<file path="config.mk">
export PLATFORM = ihp-sg13g2
export DESIGN_NAME = matrix_mult_ctrl_flat
export DESIGN_NICKNAME = d
export VERILOG_FILES = /design/src/rtl/matrix_mult_ctrl_pkg.sv /design/src/rtl/matrix_mult_ctrl_if.sv /design/src/rtl/matrix_mult_ctrl.sv /design/src/flat_wrapper.sv
export SDC_FILE = /design/constraint.sdc
export NUM_CORES = 1
export LEC_CHECK = 0
export BUFFER_PORTS_ARGS = -buffer_cell sg13g2_buf_2
export CAP_MARGIN = 5
export CORE_AREA = 18 18 396 399
export CTS_CLUSTER_SIZE = 5
export DETAILED_ROUTE_END_ITERATION = 12
export DIE_AREA = 0 0 414 417
export GPL_TIMING_DRIVEN = 0
export SYNTH_ARGS = -nofsm -noshare
export SYNTH_HDL_FRONTEND = slang
export SYNTH_SLANG_ARGS = --single-unit
</file>
<file path="constraint.sdc">
create_clock -name clk -period 1.7 [get_ports clk]
set_clock_uncertainty 0.15 [all_clocks]
set_input_delay 0.425 -clock clk [delete_from_list [all_inputs] [get_ports clk]]
set_output_delay 0.425 -clock clk [all_outputs]
set_load 0.03 [all_outputs]
</file>
<file path="src/rtl/matrix_mult_ctrl_pkg.sv">
`default_nettype none
// +--------------------------------------------------------------------------+
// | Module   : matrix_mult_pkg                                               |
// | Purpose  : Shared types and constants for the matrix_mult controller and |
// |            the code that drives or checks it.                            |
// |            - mm_ctrl_state_e : controller phase encoding                 |
// |            - c_*_DEFAULT     : default N / WIDTH / PIPE_STAGES           |
// |            - mm_latency()    : operand hold time before C is valid       |
// | Revision : 1.0  initial release                                          |
// +--------------------------------------------------------------------------+
package matrix_mult_pkg;

   localparam int c_N_DEFAULT           = 4;
   localparam int c_WIDTH_DEFAULT       = 16;
   localparam int c_PIPE_STAGES_DEFAULT = 2;

   typedef enum logic [1:0] {
      LOAD_A  = 2'd0,
      LOAD_B  = 2'd1,
      COMPUTE = 2'd2,
      DRAIN   = 2'd3
   } mm_ctrl_state_e;

   // Datapath settle time: multiplier pipeline, N-term accumulation, output register.
   function automatic int mm_latency(input int n, input int pipe);
      return pipe + n + 1;
   endfunction

endpackage : matrix_mult_pkg
`default_nettype wire

</file>
<file path="src/rtl/matrix_mult_ctrl_if.sv">
`default_nettype none
// +--------------------------------------------------------------------------+
// | Module   : matrix_mult_ctrl_if                                           |
// | Purpose  : Row-streaming interface of the matrix_mult controller.        |
// |            Input stream  : in_valid, in_ready, in_data  (A then B rows)  |
// |            Output stream : out_valid, out_ready, out_data, out_last (C)  |
// |            master = streaming fabric side, slave = controller side.      |
// | Revision : 1.0  initial release                                          |
// +--------------------------------------------------------------------------+
interface matrix_mult_ctrl_if
   import matrix_mult_pkg::*;
#(
   parameter int N     = c_N_DEFAULT,
   parameter int WIDTH = c_WIDTH_DEFAULT
) ();

   logic                     in_valid;
   logic                     in_ready;
   logic [N*WIDTH-1:0]       in_data;
   logic                     out_valid;
   logic                     out_ready;
   logic [N*2*WIDTH-1:0]     out_data;
   logic                     out_last;

   modport master (
      output in_valid, in_data, out_ready,
      input  in_ready, out_valid, out_data, out_last
   );

   modport slave (
      input  in_valid, in_data, out_ready,
      output in_ready, out_valid, out_data, out_last
   );

endinterface : matrix_mult_ctrl_if
`default_nettype wire

</file>
<file path="src/rtl/matrix_mult_ctrl.sv">
`default_nettype none
// +--------------------------------------------------------------------------+
// | Module   : matrix_mult_ctrl                                              |
// | Purpose  : Streaming sequencer for one N x N matrix_mult datapath.       |
// |            Loads A then B one row per beat, holds them on mm_a / mm_b,   |
// |            waits COMPUTE_CYCLES, then streams C out one row per beat.    |
// | Ports    : clk    - clock, rising edge                                   |
// |            rst_n  - synchronous active-low reset                         |
// |            bus    - row stream interface (slave modport)                 |
// |            busy   - high in LOAD_B, COMPUTE and DRAIN                    |
// |            mm_a   - A operand to datapath  [row][col]                    |
// |            mm_b   - B operand to datapath  [row][col]                    |
// |            mm_c   - C result from datapath [row][col]                    |
// | Revision : 1.0  initial release                                          |
// +--------------------------------------------------------------------------+
module matrix_mult_ctrl
   import matrix_mult_pkg::*;
#(
   parameter int N              = c_N_DEFAULT,
   parameter int WIDTH          = c_WIDTH_DEFAULT,
   parameter int PIPE_STAGES    = c_PIPE_STAGES_DEFAULT,
   parameter int COMPUTE_CYCLES = mm_latency(N, PIPE_STAGES)
) (
   input  wire logic                                   clk,
   input  wire logic                                   rst_n,
   matrix_mult_ctrl_if.slave                           bus,
   output      logic                                   busy,
   output      logic [N-1:0][N-1:0][WIDTH-1:0]         mm_a,
   output      logic [N-1:0][N-1:0][WIDTH-1:0]         mm_b,
   input  wire logic [N-1:0][N-1:0][2*WIDTH-1:0]       mm_c
);

   localparam int c_ROW_W  = $clog2(N);
   localparam int c_WAIT_W = (COMPUTE_CYCLES > 1) ? $clog2(COMPUTE_CYCLES) : 1;

   localparam logic [c_ROW_W-1:0]  c_ROW_LAST  = c_ROW_W'(N - 1);
   localparam logic [c_WAIT_W-1:0] c_WAIT_INIT = c_WAIT_W'(COMPUTE_CYCLES - 1);

   localparam logic [1:0] c_ST_LOAD_A  = LOAD_A;
   localparam logic [1:0] c_ST_LOAD_B  = LOAD_B;
   localparam logic [1:0] c_ST_COMPUTE = COMPUTE;
   localparam logic [1:0] c_ST_DRAIN   = DRAIN;

   logic [1:0]                       r_state;
   logic [c_ROW_W-1:0]               r_row;
   logic [c_WAIT_W-1:0]              r_wait;
   logic [N-1:0][N-1:0][WIDTH-1:0]   r_mm_a;
   logic [N-1:0][N-1:0][WIDTH-1:0]   r_mm_b;

   logic                             w_loading;
   logic                             w_in_ready;
   logic                             w_out_valid;
   logic                             w_in_hs;
   logic                             w_out_hs;
   logic                             w_row_last;

   // Ready is forced low while reset is asserted so nothing is accepted
   // before the state register has been initialised.
   assign w_loading   = (r_state == c_ST_LOAD_A) || (r_state == c_ST_LOAD_B);
   assign w_in_ready  = rst_n && w_loading;
   assign w_out_valid = (r_state == c_ST_DRAIN);
   assign w_in_hs     = bus.in_valid && w_in_ready;
   assign w_out_hs    = w_out_valid && bus.out_ready;
   assign w_row_last  = (r_row == c_ROW_LAST);

   assign bus.in_ready  = w_in_ready;
   assign bus.out_valid = w_out_valid;
   assign bus.out_last  = w_out_valid && w_row_last;
   // mm_c is stable throughout DRAIN because the operands are frozen.
   assign bus.out_data  = mm_c[r_row];
   assign busy          = (r_state != c_ST_LOAD_A);
   assign mm_a          = r_mm_a;
   assign mm_b          = r_mm_b;

   always_ff @(posedge clk) begin
      if (!rst_n) begin
         r_state <= c_ST_LOAD_A;
         r_row   <= '0;
         r_wait  <= '0;
         r_mm_a  <= '0;
         r_mm_b  <= '0;
      end else begin
         case (r_state)
            c_ST_LOAD_A: begin
               if (w_in_hs) begin
                  r_mm_a[r_row] <= bus.in_data;
                  if (w_row_last) begin
                     r_row   <= '0;
                     r_state <= c_ST_LOAD_B;
                  end else begin
                     r_row <= r_row + c_ROW_W'(1);
                  end
               end
            end

            c_ST_LOAD_B: begin
               if (w_in_hs) begin
                  r_mm_b[r_row] <= bus.in_data;
                  if (w_row_last) begin
                     r_row   <= '0;
                     r_wait  <= c_WAIT_INIT;
                     r_state <= c_ST_COMPUTE;
                  end else begin
                     r_row <= r_row + c_ROW_W'(1);
                  end
               end
            end

            c_ST_COMPUTE: begin
               if (r_wait == '0) begin
                  r_row   <= '0;
                  r_state <= c_ST_DRAIN;
               end else begin
                  r_wait <= r_wait - c_WAIT_W'(1);
               end
            end

            c_ST_DRAIN: begin
               if (w_out_hs) begin
                  if (w_row_last) begin
                     r_row   <= '0;
                     r_state <= c_ST_LOAD_A;
                  end else begin
                     r_row <= r_row + c_ROW_W'(1);
                  end
               end
            end

            default: begin
               r_row   <= '0;
               r_state <= c_ST_LOAD_A;
            end
         endcase
      end
   end

endmodule : matrix_mult_ctrl
`default_nettype wire

</file>
<file path="src/flat_wrapper.sv">
// flat-port wrapper written by rule: the top's interface ports become plain ports
module matrix_mult_ctrl_flat import matrix_mult_pkg::*;
#(
   parameter int N              = c_N_DEFAULT,
   parameter int WIDTH          = c_WIDTH_DEFAULT,
   parameter int PIPE_STAGES    = c_PIPE_STAGES_DEFAULT,
   parameter int COMPUTE_CYCLES = mm_latency(N, PIPE_STAGES)
)
  (clk, rst_n, busy, mm_a, mm_b, mm_c, bus_in_valid, bus_in_data, bus_out_ready, bus_in_ready, bus_out_valid, bus_out_data, bus_out_last);
  matrix_mult_ctrl_if #(.N(N), .WIDTH(WIDTH)) bus_i ();
  input  wire logic clk;
  input  wire logic rst_n;
  output      logic busy;
  output      logic [N-1:0][N-1:0][WIDTH-1:0] mm_a;
  output      logic [N-1:0][N-1:0][WIDTH-1:0] mm_b;
  input  wire logic [N-1:0][N-1:0][2*WIDTH-1:0] mm_c;
  input wire logic [$bits(bus_i.in_valid)-1:0] bus_in_valid;
  input wire logic [$bits(bus_i.in_data)-1:0] bus_in_data;
  input wire logic [$bits(bus_i.out_ready)-1:0] bus_out_ready;
  output wire logic [$bits(bus_i.in_ready)-1:0] bus_in_ready;
  output wire logic [$bits(bus_i.out_valid)-1:0] bus_out_valid;
  output wire logic [$bits(bus_i.out_data)-1:0] bus_out_data;
  output wire logic [$bits(bus_i.out_last)-1:0] bus_out_last;
  assign bus_i.in_valid = bus_in_valid;
  assign bus_i.in_data = bus_in_data;
  assign bus_i.out_ready = bus_out_ready;
  assign bus_in_ready = bus_i.in_ready;
  assign bus_out_valid = bus_i.out_valid;
  assign bus_out_data = bus_i.out_data;
  assign bus_out_last = bus_i.out_last;
  matrix_mult_ctrl #(.N(N), .WIDTH(WIDTH), .PIPE_STAGES(PIPE_STAGES), .COMPUTE_CYCLES(COMPUTE_CYCLES)) u_core (.clk(clk), .rst_n(rst_n), .bus(bus_i), .busy(busy), .mm_a(mm_a), .mm_b(mm_b), .mm_c(mm_c));
endmodule
</file>
After elaboration in Yosys (flattened, before gate mapping)
Cells that the tools add are included.
{"block": "totals", "regBits": 519, "inputBits": 580, "output_inout_bits": 644, "word_cells": 91}
{"block": "op_classes", "n_addsub": 2, "n_lt_le_gt_ge": 2, "n_eq_ne": 13, "n_mux": 23, "n_reduce_logical": 16}
{"operator": "bitwise mux 256 bit", "n": 2}
{"operator": "binary-select mux 128 bit (select 2 bit)", "n": 1}
{"operator": "demux 64 bit (select 2 bit)", "n": 1}
{"operator": "two-way mux 128 bit", "n": 1}
{"operator": "two-way mux 64 bit", "n": 1}
{"operator": "two-way mux 2 bit", "n": 11}
{"operator": "inequality test 2 x 1 -> 1 bit (second input constant)", "n": 6}
{"operator": "two-way mux 3 bit", "n": 3}
{"operator": "one-hot mux 2 bit (4 select lines)", "n": 1}
{"operator": "AND reduction 7 bit", "n": 1}
{"operator": "equality test 2 bit (second input constant)", "n": 3}
{"operator": "inequality test 2 bit (second input constant)", "n": 3}
{"operator": "one-hot mux 2 bit (3 select lines)", "n": 1}
{"operator": "one-hot mux 3 bit (2 select lines)", "n": 1}
{"operator": "logical AND 1 bit", "n": 5}
{"operator": "AND reduction 2 bit", "n": 2}
{"operator": "AND reduction 4 bit", "n": 1}
{"operator": "nonzero test 2 bit", "n": 2}
{"operator": "zero test 3 bit", "n": 1}
{"operator": "< comparator 2 x 3 -> 1 bit (second input constant)", "n": 1}
{"operator": "AND reduction 3 bit", "n": 1}
{"operator": "subtractor 3 x 1 -> 3 bit (second input constant)", "n": 1}
{"operator": "adder 2 x 1 -> 2 bit (second input constant)", "n": 1}
{"operator": "equality test 2 x 1 -> 1 bit (second input constant)", "n": 1}
{"operator": "4 further kinds", "n": 4}

Logic depth before layout (Yosys ltp)
Gate-level depths: netlist of run 1.
{"block": "depth", "word_depth": 6, "depth_mapped": 9, "depth_no_buf": 4}

Least setup slack after synthesis of run 1
No wires, ideal clock.
{"block": "synth_timing", "kind": "in2out", "from": "in rst_n", "to": "out bus_in_ready", "arrival_time_ps": 990, "required_time_ps": 1125, "slack_ps": 135, "path_stages": 5, "n_path_buf": 3, "path_cell_list": "buf_8 > buf_4 > buf_2 > inv_1 > nor2_1"}
{"block": "synth_via", "elab_chain_len": 1}
{"element": "from (decl)", "line_no": "flat_wrapper.sv:12", "text": "input wire logic rst_n;"}
{"element": "logical AND 1 bit", "line_no": "matrix_mult_ctrl.sv:60", "text": "assign w_in_ready = rst_n && w_loading;"}
{"element": "to (decl)", "line_no": "flat_wrapper.sv:20", "text": "output wire logic [$bits(bus_i.in_ready)-1:0] bus_in_ready;"}
Every way passes these cells.

Worst setup path in the final report of run 1
{"block": "layout_timing", "from": "reg u_core.r_row[1]", "to": "out bus_out_data[3]"}
{"block": "layout_via", "elab_chain_len": 2}
{"element": "from (decl)", "line_no": "matrix_mult_ctrl.sv:45", "text": "logic [c_ROW_W-1:0] r_row;"}
{"element": "from (signal assigned)", "line_no": "matrix_mult_ctrl.sv:91", "text": "r_row <= r_row + c_ROW_W'(1);"}
{"element": "from (signal assigned)", "line_no": "matrix_mult_ctrl.sv:104", "text": "r_row <= r_row + c_ROW_W'(1);"}
{"element": "from (signal assigned)", "line_no": "matrix_mult_ctrl.sv:124", "text": "r_row <= r_row + c_ROW_W'(1);"}
{"element": "binary-select mux 128 bit (select 2 bit)", "line_no": "matrix_mult_ctrl.sv:70", "text": "assign bus.out_data = mm_c[r_row];"}
{"element": "two-way mux 128 bit (implied by the code)", "line_no": "matrix_mult_ctrl.sv:70"}
{"element": "to (decl)", "line_no": "flat_wrapper.sv:22", "text": "output wire logic [$bits(bus_i.out_data)-1:0] bus_out_data;"}
Every way passes these cells. The select of a mux whose other input is x is not followed.

==> impl_results.md, run 1 <==
- Total power: 36.65 mW
- RSZ-0062 raised after global routing: true
- Cell with the most instances after synthesis: dfrbpq_1
- Part of the power in combinational logic: 11.2%
- Setup violators final: between 100 and 150
- Clk pin slew, worst setup/hold paths: about 0.020 ns
- Reg2reg path depth: 11
- Layout Area Growth over Synthesis: 57.79%
- Slowest stage cell, crit path: mux4_1
- Sw power: 7.056 mW
- Placed insts: approximately 4000
- Critical path arrival: between 1 and 1.5 ns
- Period minus WS final: 1.919 ns
- Static leakage: 5146 nW
- Fin. Hold Viols: 0
- Most frequent cells after synthesis: dfrbpq_1 (519), o21ai_1 (516), nand3_1 (514)
- Critical path depth in cells: 6
- # nets final: about 4800
- Sequential element share of the synthesized area: a little under three fifths
- Ys flop type: dfrbpq_1
- Status: complete, but fails checks
- Pin count of the biggest net entering global routing: 17
- Post-DP HPWL: 221.9 mm
- GRT overflow: 0
- Peak VDD IR: about 0.016 V
- Syn Area/Cell: ~22 µm²
- Number of tapcells: 0
- Worst Hold Class: flop to flop
- Vias per std cell: 6.429
- Final WL: ~260 mm
- Buffer levels on the longest clock path: 3
- Synth Instances: approximately 2100
- Vias in the first global route: 26110
- #FFs+latches synth: about 520
- Fill count: 8042
- Buf/Inv on CP: 5
- Tcrit/Tclk final: 112.9%
- Metal3 wire len: 123.2 mm
- Worst Setup End Kind: output pin
- Setup crit start kind: flop
- Switching share of power: about a fifth
- Power Density: approximately 520 nW/µm²
- Non-Filler Instances: 4210
- Layout cell share with drive strength beyond 1: around two fifths
- Cell row count: 100
- CP max stage delay: between 0.3 and 0.4 ns
- Top cell family by delay on the critical path: buffers and inverters
- Netlist cell types: 28
- Failing checks: fanout limit, setup timing
- Gr usage total: around 18%
- Crit path required time: 1.12 ns
- Drt initial violations: ~2800
- Flop pwr share: 45.8%
- Routed len/inst: 60.58 µm
- First-pass detailed-route iteration total: 5
- First-pass GRT wire length: around 320 mm
- CP Class: flop to output pin
- Most common cell on crit path: buf_16
- Clk pwr share: 43.0%
- Max_cap viols: 0
- Die X: about 410 µm
- # hold bufs at CTS: 0
- WL Metal4: ~20 mm
- Max-fanout violation count: 1
- Initial Util: about 31%
- Yosys warns: 1
- H-tree levels: 4
- Worst Path Max Fanout: 7
- Initial antenna violation count: roughly 80
- GPL Wtd Cong: just under 1
- I/O Buffers: roughly 1200
- Worst Tran Pin Value: approximately 0.46 ns
- Synth area leaders: dfrbpq_1 (57%), mux4_1 (11%), o21ai_1 (10%)
- DRC viols: 0
- Yosys top cell by area: dfrbpq_1
- Pint: 29.59 mW
- Die height: approximately 420 µm
- Via count: 27070
- Final Max Slew Viols: 0
- Syn Std Cell Area: about 45000 µm²
- Metal2 layer wirelength in the final routing: 106.6 mm
- Clock insertion delay at the later pin of the skew report: 0.34 ns
- Top-area cell type share of the netlist area: around 57%
- Num ports: between 1000 and 1500
- CTS tree: built
- CTS Buf Count: between 100 and 150
- Setup TNS: -15.38 ns
- CTS Sinks: between 500 and 600
- Core Box Area: ~140000 µm²
- Final worst slack: -0.2190 ns
- Clk root buf: buf_16
- Hold depth: 2
- Sequence of cells on the critical path: buf_16, buf_4, buf_16, buf_16, mux4_1, buf_8
- Fmax: 521.1 MHz
- Remaining antenna violation count after routing: 0
- Max transition margin: between 80 and 90%
- Die area: 172600 µm²
## power by group through the flow
stage / Combinational [mW] / Sequential [mW] / Clock, mW
2_1_floorplan: 1.59 / 17.0 / 0
3_3_place_gp: 3.20 / 16.9 / 0
3_5_place_dp: 3.35 / 16.9 / 0
4_1_cts: 3.87 / 16.8 / 15.7
5_1_grt: 4.20 / 16.8 / 16.2
6_report: 4.11 / 16.8 / 15.8
## stage by stage
| step | cell area (µm²) | util [%] | setup slack [ns] | hold WS, ns |
|---|---|---|---|---|
| global placement | 59580 | 41.72 | -0.2383 | 0.1251 |
| floorplan | 48490 | - | 0.1350 | 0.1548 |
| finish | 70590 | 49.43 | -0.2190 | 0.1329 |
| global route | 70580 | 49.43 | -0.2150 | 0.1426 |
| detailed placement | 61070 | 42.77 | -0.9496 | 0.1290 |
| CTS | 69720 | 48.83 | -0.2538 | 0.1351 |
## what timing repair did
action                                  in CTS  in global routing
setup buffers                               22                 14
endpoints found under the setup margin     635                247
resized for setup                          377                 73
pin swaps                                    0                  6
## cell type report
class                           instances  area (µm²)  share of cell area (%)
Clock buffer                          129        5851                   8.290
Buffer                                283        4639                   6.573
Antenna cell                           26       141.5                  0.2005
Tie cell                              519        3767                   5.336
Sequential cell                       519       25430                   36.02
Inverter                                5       34.47                 0.04884
Timing Repair Buffer                 1464       15600                   22.11
Clock inverter                          1       5.443                0.007711
Multi-Input combinational cell       1264       15120                   21.41
## sequential cells by signal, summed over array words and instances (netlist names)
signal / cells
u_core.r_row: 2
u_core.r_wait: 3
u_core.r_state: 2
u_core.mm_a: 256
u_core.mm_b: 256
## final timing paths
path                                      start          endpoint  slack [ns]
worst max-delay path            u_core.r_row[1]   bus_out_data[3]       -0.22
worst min-delay path            u_core.mm_b[11]   u_core.mm_b[11]        0.13
worst max register to register  u_core.r_row[1]  u_core.mm_a[224]        0.03
worst min register to register  u_core.mm_b[11]   u_core.mm_b[11]        0.13
## routing by layer
layer	global-route usage, %	part of all wire (%)
Metal5	1.687	2.2
Metal4	2.741	7.7
Metal3	32.02	48
Metal2	37.98	42
## cells by family after synthesis
kind of cell    after synthesis  share of synthesized area [%]
other cells                   1                        0.01622
simple gates                608                          12.11
flops                       519                          56.84
mux                         129                          10.94
buf+inv                     293                          9.365
compound gates              527                          10.73
## worst reg2reg max path, stage delays in order (launching register included)
cell,delay [ns]
dfrbpq_2,0.20
buf_1,0.08
buf_1,0.06
nor2b_2,0.14
nand4_1,0.13
buf_2,0.12
buf_8,0.10
buf_8,0.12
buf_8,0.10
buf_1,0.19
nand3_1,0.10
o21ai_1,0.07
## cells in the final DEF, fill, tap and decap left out, types with 2 or more instances in the layout
master,Yosys,layout
a21oi_1,7,7
a221oi_1,3,3
and2_1,3,3
antennanp,0,26
buf_1,71,195
buf_16,4,173
buf_2,85,1209
buf_4,36,131
buf_8,92,168
dfrbpq_1,519,517
dfrbpq_2,0,2
inv_1,4,4
mux4_1,128,128
nand2_1,67,67
nand2b_1,2,2
nand3_1,514,514
nand4_1,9,9
nor2_1,3,2
nor2_2,1,2
nor2b_1,3,3
nor3_1,2,2
o21ai_1,516,516
tiehi,1,519
No activity file was read; power rests on OpenSTA's default activity.
==> run 2, diff against run 1 <==
Settings changed: CORE_AREA 18 18 396 399 to 18 18 402 405, DIE_AREA 0 0 414 417 to 0 0 420 423, REMOVE_ABC_BUFFERS set to 1.
==> impl_results.md, run 2 (synthesis results as in run 1) <==
- Status: complete, but fails checks
- Failing checks: fanout limit, setup timing
- Fmax: 517.3 MHz (-0.74%)
- Peak VDD IR: 0.009206 V (-44%)
- First-pass detailed-route iteration total: 5 (unchanged)
- Dpl ws: -1.617 ns (-0.6677 ns)
- Gr usage total: 16.28% (-2.2 points)
- Post-DP HPWL: 202.7 mm (-8.7%)
- Fill count: 8088 (+0.57%)
- FF/Latch Area: 25430 µm² (unchanged)
- Most frequent cells in the layout: buf_2 (1151), tiehi (519), dfrbpq_1 (517)
- DRC viols: 0 (unchanged)
- Worst reg2reg path startpoint: u_core.r_row[1]
- Cell row count: 102 (+2.0%)
- Crit path required time: 1.12 ns (about the same)
- Pin count of the biggest net entering global routing: 17 (unchanged)
- Critical path arrival: 1.36 ns (+0.02 ns)
- Initial antenna violation count: 65 (-21%)
- Static leakage: 5352 nW (+4.0%)
- Initial Util: 30.25% (-1.1 points)
- Layout Area Growth over Synthesis: 65.78%
- Worst Setup End Kind: output pin
- CTS tree: built
- First-pass GRT wire length: 291.1 mm (-8.7%)
- Final worst slack: -0.2333 ns (-0.01433 ns)
- CP Class: flop to output pin
- Most common cell on crit path: buf_16
- Clock insertion delay at the later pin of the skew report: 0.37 ns (+0.03 ns)
- Power Density: 493.9 nW/µm² (-4.9%)
- H-tree levels: 4 (unchanged)
- Post-Place Cell Area: 57900 µm² (-5.2%)
- CTS Sinks: 519 (unchanged)
- Vias per std cell: 6.299 (-2.0%)
- Slowest stage cell, crit path: mux4_1
- Final WL: 237.8 mm (-6.8%)
- Die X: 420 µm (+1.4%)
- Setup violators final: 486 (+280%)
- Remaining antenna violation count after routing: 0 (unchanged)
- Drt initial violations: 2462 (-13%)
- Final instance area: 74160 µm² (+5.1%)
- Num ports: 1224 (unchanged)
- Crit path capture: bus_out_data[75]
- Clk root buf: buf_16
- Die height: 423 µm (+1.4%)
- GRT overflow: 0 (unchanged)
- Final Max Slew Viols: 0 (unchanged)
- Placed insts: 3871 (-3.8%)
- Buffer levels on the longest clock path: 3 (unchanged)
- CTS Buf Count: 121 (unchanged)
- GPL Wtd Cong: 0.8806 (-9.5%)
- # nets final: 4754 (-0.063%)
- Number of tapcells: 0 (unchanged)
- Max_cap viols: 0 (unchanged)
- Worst Path Max Fanout: 8 (+1)
- Core Box Area: 147900 µm² (+3.6%)
- Non-Filler Instances: 4200 (-0.24%)
- Crit. Startpoint: u_core.r_row[1]
- Tcrit/Tclk final: 113.7% (+0.84 points)
- R2R setup slack: -0.18 ns (-0.21 ns)
- Max-fanout violation count: 1 (unchanged)
- Routed len/inst: 56.62 µm (-6.5%)
- Setup crit start kind: flop
- Max transition margin: 80.19% (-1.5 points)
- # hold bufs at CTS: 0 (unchanged)
- Worst Hold Class: flop to flop
- Worst Tran Pin Value: 0.4966 ns (+0.03850 ns)
- Via count: 26460 (-2.3%)
- Die area: 177700 µm² (+2.9%)
- CP max stage delay: 0.27 ns (-0.06 ns)
- Fin. Hold Viols: 0 (unchanged)
- RSZ-0062 raised after global routing: true
- Multi-input logic area: 15250 µm² (+0.89%)
- Vias in the first global route: 24840 (-4.9%)
- Sequence of cells on the critical path: buf_16, buf_16, buf_16, buf_16, buf_16, mux4_1, buf_8
- Layout cell share with drive strength beyond 1: 41.71% (+1.4 points)
- Reg-to-Reg End: u_core.mm_a[127]
- Period minus WS final: 1.933 ns (+0.01433 ns)
- Commonest non-fill, non-tap cell in the layout: buf_2
- Reg2reg path depth: 13 (+2)
- Clk pin slew, worst setup/hold paths: 0.02 ns (about the same)
- Total power: 36.63 mW (about the same)
- I/O Buffers: 1223 (+0.082%)
run 2: cell types whose count changed in the layout (fill, tap and decap cells not counted), moves of 2 or more:
cell / before / now
nand2_2: 0 / 34
antennanp: 26 / 19
buf_1: 195 / 174
buf_8: 168 / 134
buf_16: 173 / 282
inv_2: 1 / 3
buf_2: 1209 / 1151
nand2_1: 67 / 33
run 2: stage by stage:
step | utilization, % | TNS (ns) | hold WS (ns)
floorplan | - | -3496.76 | 0.1543
global placement | 37.48 | -6624.84 | 0.1247
detailed placement | 39.16 | -669.39 | 0.1290
CTS | 45.38 | -17.02 | 0.07544
global route | 50.14 | -60.96 | 0.007954
finish | 50.15 | -36.89 | 0.1322
run 2: routing by layer:
layer	vias to the layer above	track usage, %	routed length, µm
Metal1	11890	-	-
Metal2	12880	34.33	105200
Metal3	1443	27.08	107200
Metal4	243	3.263	19510
Metal5	-	1.302	5905
run 2: how the worst min path moves through the flow:
stage	to	depth (start not counted)	startpoint	slack, ns
final	u_core.mm_a[26]	2	u_core.mm_a[26]	0.13
after global routing	u_core.mm_a[166]	3	bus_in_data[38]	0.008
after CTS	u_core.mm_b[149]	3	bus_in_data[21]	0.08
after detailed placement	u_core.mm_a[224]	2	u_core.mm_a[224]	0.13
after global placement	u_core.mm_a[145]	2	u_core.mm_a[145]	0.12
after floorplan	u_core.r_wait[2]	2	u_core.r_wait[2]	0.15
run 2: worst max-delay path, delay by kind of cell, from the launching register on:
family / cells / cell delay [ns]
multiplexers: 1 / 0.27
buffers and inverters: 6 / 0.52
flip-flops: 1 / 0.22
run 2: timing repair:
action,4_1_cts,5_1_grt
setup endpoints to repair,647,431
pin swaps,15,144
resized for setup,535,555
setup buffers,50,151
run 2: cell type report:
type,count,share of cell area [%]
Timing Repair Buffer,1744,31.99
Clock inverter,1,0.007340
Tie cell,519,5.079
Sequential cell,519,34.29
Multi-Input combinational cell,1264,20.56
Inverter,5,0.04404
Clock buffer,129,7.890
Antenna cell,19,0.1395
run 2: power by group:
group          internal [mW]  switching, mW
logic                   2.01           2.19
registers               16.7         0.0474
clock network           11.0           4.68
==> run 3, diff against run 2 <==
Settings changed: MAX_ROUTING_LAYER set to Metal4, SLEW_MARGIN set to 20.
==> impl_results.md, run 3 (synthesis results as in run 1) <==
- Worst reg2reg path startpoint: u_core.r_row[1]
- Die height: 423 µm (unchanged)
- R2R setup slack: -0.18 ns (about the same)
- # nets final: 4639 (-2.4%)
- Clk pin slew, worst setup/hold paths: 0.02 ns (about the same)
- Worst Tran Pin Value: 0.3657 ns (-0.1309 ns)
- Setup violators final: 329 (-32%)
- Vias in the first global route: 24920 (+0.35%)
- Reg2reg path depth: 15 (+2)
- Static leakage: 5492 nW (+2.6%)
- Critical path arrival: 1.34 ns (-0.02 ns)
- Remaining antenna violation count after routing: 0 (unchanged)
- GR Metal2 Demand/Resource: 37.89% (+3.6 points)
- Worst Path Max Fanout: 7 (-1)
- Die X: 420 µm (unchanged)
- Metal4 Usage GRT: 1.116% (-2.1 points)
- Status: complete, but fails checks
- Vias per std cell: 6.322 (+0.37%)
- Final WL: 244.0 mm (+2.6%)
- Hold depth: 2 (unchanged)
- Peak VDD IR: 0.01382 V (+50%)
- Die area: 177700 µm² (unchanged)
- Number of tapcells: 0 (unchanged)
- First-pass GRT wire length: 302.6 mm (+4.0%)
- Metal3 GRT Util: 29.79% (+2.7 points)
- Initial antenna violation count: 61 (-6.2%)
- Routed len/inst: 59.14 µm (+4.4%)
- Core Box Area: 147900 µm² (unchanged)
- Tcrit/Tclk final: 112.4% (-1.3 points)
- Buffer levels on the longest clock path: 3 (unchanged)
- Gr usage total: 23.48% (+7.2 points)
- Min-Delay Startpoint: u_core.mm_b[239]
- Hold EP: u_core.mm_b[239]
- Clk root buf: buf_16
- Final worst slack: -0.2106 ns (+0.02268 ns)
- Final Max Slew Viols: 0 (unchanged)
- Max_cap viols: 0 (unchanged)
- Crit path required time: 1.12 ns (about the same)
- CP Class: flop to output pin
- Cell row count: 102 (unchanged)
- Fmax: 523.4 MHz (+1.2%)
- Most frequent cells in the layout: buf_2 (1138), tiehi (519), dfrbpq_1 (517)
- Final core utilization: 47.36% (-2.8 points)
- Failing checks: fanout limit, setup timing
- Reg-to-Reg End: u_core.mm_b[91]
- Num ports: 1224 (unchanged)
- Commonest non-fill, non-tap cell in the layout: buf_2
- Pin count of the biggest net entering global routing: 17 (unchanged)
- GRT overflow: 0 (unchanged)
- Layout Area Growth over Synthesis: 56.55%
- RSZ-0062 raised after global routing: true
- CTS Buf Count: 121 (unchanged)
- Max-fanout violation count: 1 (unchanged)
- Via count: 26080 (-1.4%)
- Period minus WS final: 1.911 ns (-0.02268 ns)
- Layout cell share with drive strength beyond 1: 40.88% (-0.84 points)
- Fin. Hold Viols: 0 (unchanged)
- Worst Hold Class: flop to flop
- CTS Sinks: 519 (unchanged)
- Drt initial violations: 2342 (-4.9%)
- Initial Util: 30.25% (unchanged)
- Max transition margin: 85.41% (+5.2 points)
- Setup crit start kind: flop
- Grt peak-use layer: Metal2
- Total power: 36.49 mW (-0.37%)
- First-pass detailed-route iteration total: 5 (unchanged)
- H-tree levels: 4 (unchanged)
- I/O Buffers: 1223 (unchanged)
- Clock insertion delay at the later pin of the skew report: 0.35 ns (-0.02 ns)
- Setup TNS: -28.88 ns (+8.014 ns)
- Post-DP HPWL: 210.7 mm (+4.0%)
- DRC viols: 0 (unchanged)
- Power Density: 521.1 nW/µm² (+5.5%)
- CTS tree: built
- GPL Wtd Cong: 0.9841 (+12%)
- Worst Setup End Kind: output pin
[run 3: cell types whose count changed in the layout (fill, tap and decap cells not counted), sizes merged]
cell	before	now
buf	1873	1758
antennanp	19	60
[run 3: how the worst max path moves through the flow]
stage                                from                to  slack, ns  cells past startpoint
after floorplan           u_core.r_row[1]  u_core.mm_b[192]      -6.76                      3
after global placement    u_core.r_row[1]  u_core.mm_b[218]     -12.13                      3
after detailed placement            rst_n  u_core.mm_a[185]      -1.87                     12
after CTS                 u_core.r_row[1]  bus_out_data[36]      -0.25                      7
after global routing      u_core.r_row[1]  bus_out_data[76]      -0.31                      6
final                     u_core.r_row[1]  bus_out_data[76]      -0.21                      6
[run 3: area by class of cell]
class	count	area (µm²)
repair buffers	1629	19370
fillers	8424	77840
clock inverters	1	5.443
multi-input cells	1264	15250
flip-flops and latches	519	25430
diodes	60	326.6
clock buffers	129	5851
inverters	5	32.66
tie cells	519	3767
[run 3: critical path, cell delays in order, from the launching register on]
cell,delay (ns)
dfrbpq_2,0.22
buf_8,0.10
buf_8,0.07
buf_16,0.07
buf_16,0.07
mux4_1,0.32
buf_8,0.13
[run 3: timing repair]
action                                  4_1_cts  5_1_grt
pin swaps                                    16       19
hold buffers                                  0        0
endpoints found under the setup margin      646      561
gates resized for setup                     596      242
setup buffers                                48       37
[run 3: metal layers]
layer | share of wire (%) | vias up | wire, µm
Metal2 | 46 | 13280 | 112100
Metal1 | - | 11670 | -
Metal3 | 49 | 1131 | 118600
Metal4 | 5.4 | 0 | 13250
Metal5 | 0 | - | 0
[run 3: power breakdown]
part           switching (mW)  internal, mW
combinational            2.20          1.79
sequential             0.0474          16.7
clock                    4.74          11.0
total                    6.99          29.5
[run 3: metrics by stage]
step	instance area, µm²	setup slack, ns	instances	hold WS (ns)
final	70030	-0.2106	4126	0.1327
after global routing	70030	-0.3067	4125	0.07071
after CTS	67490	-0.2516	4034	0.06568
after detailed placement	57850	-1.873	3864	0.1288
after global placement	55430	-12.13	3530	0.1243
after floorplan	44330	-6.756	2307	0.1543
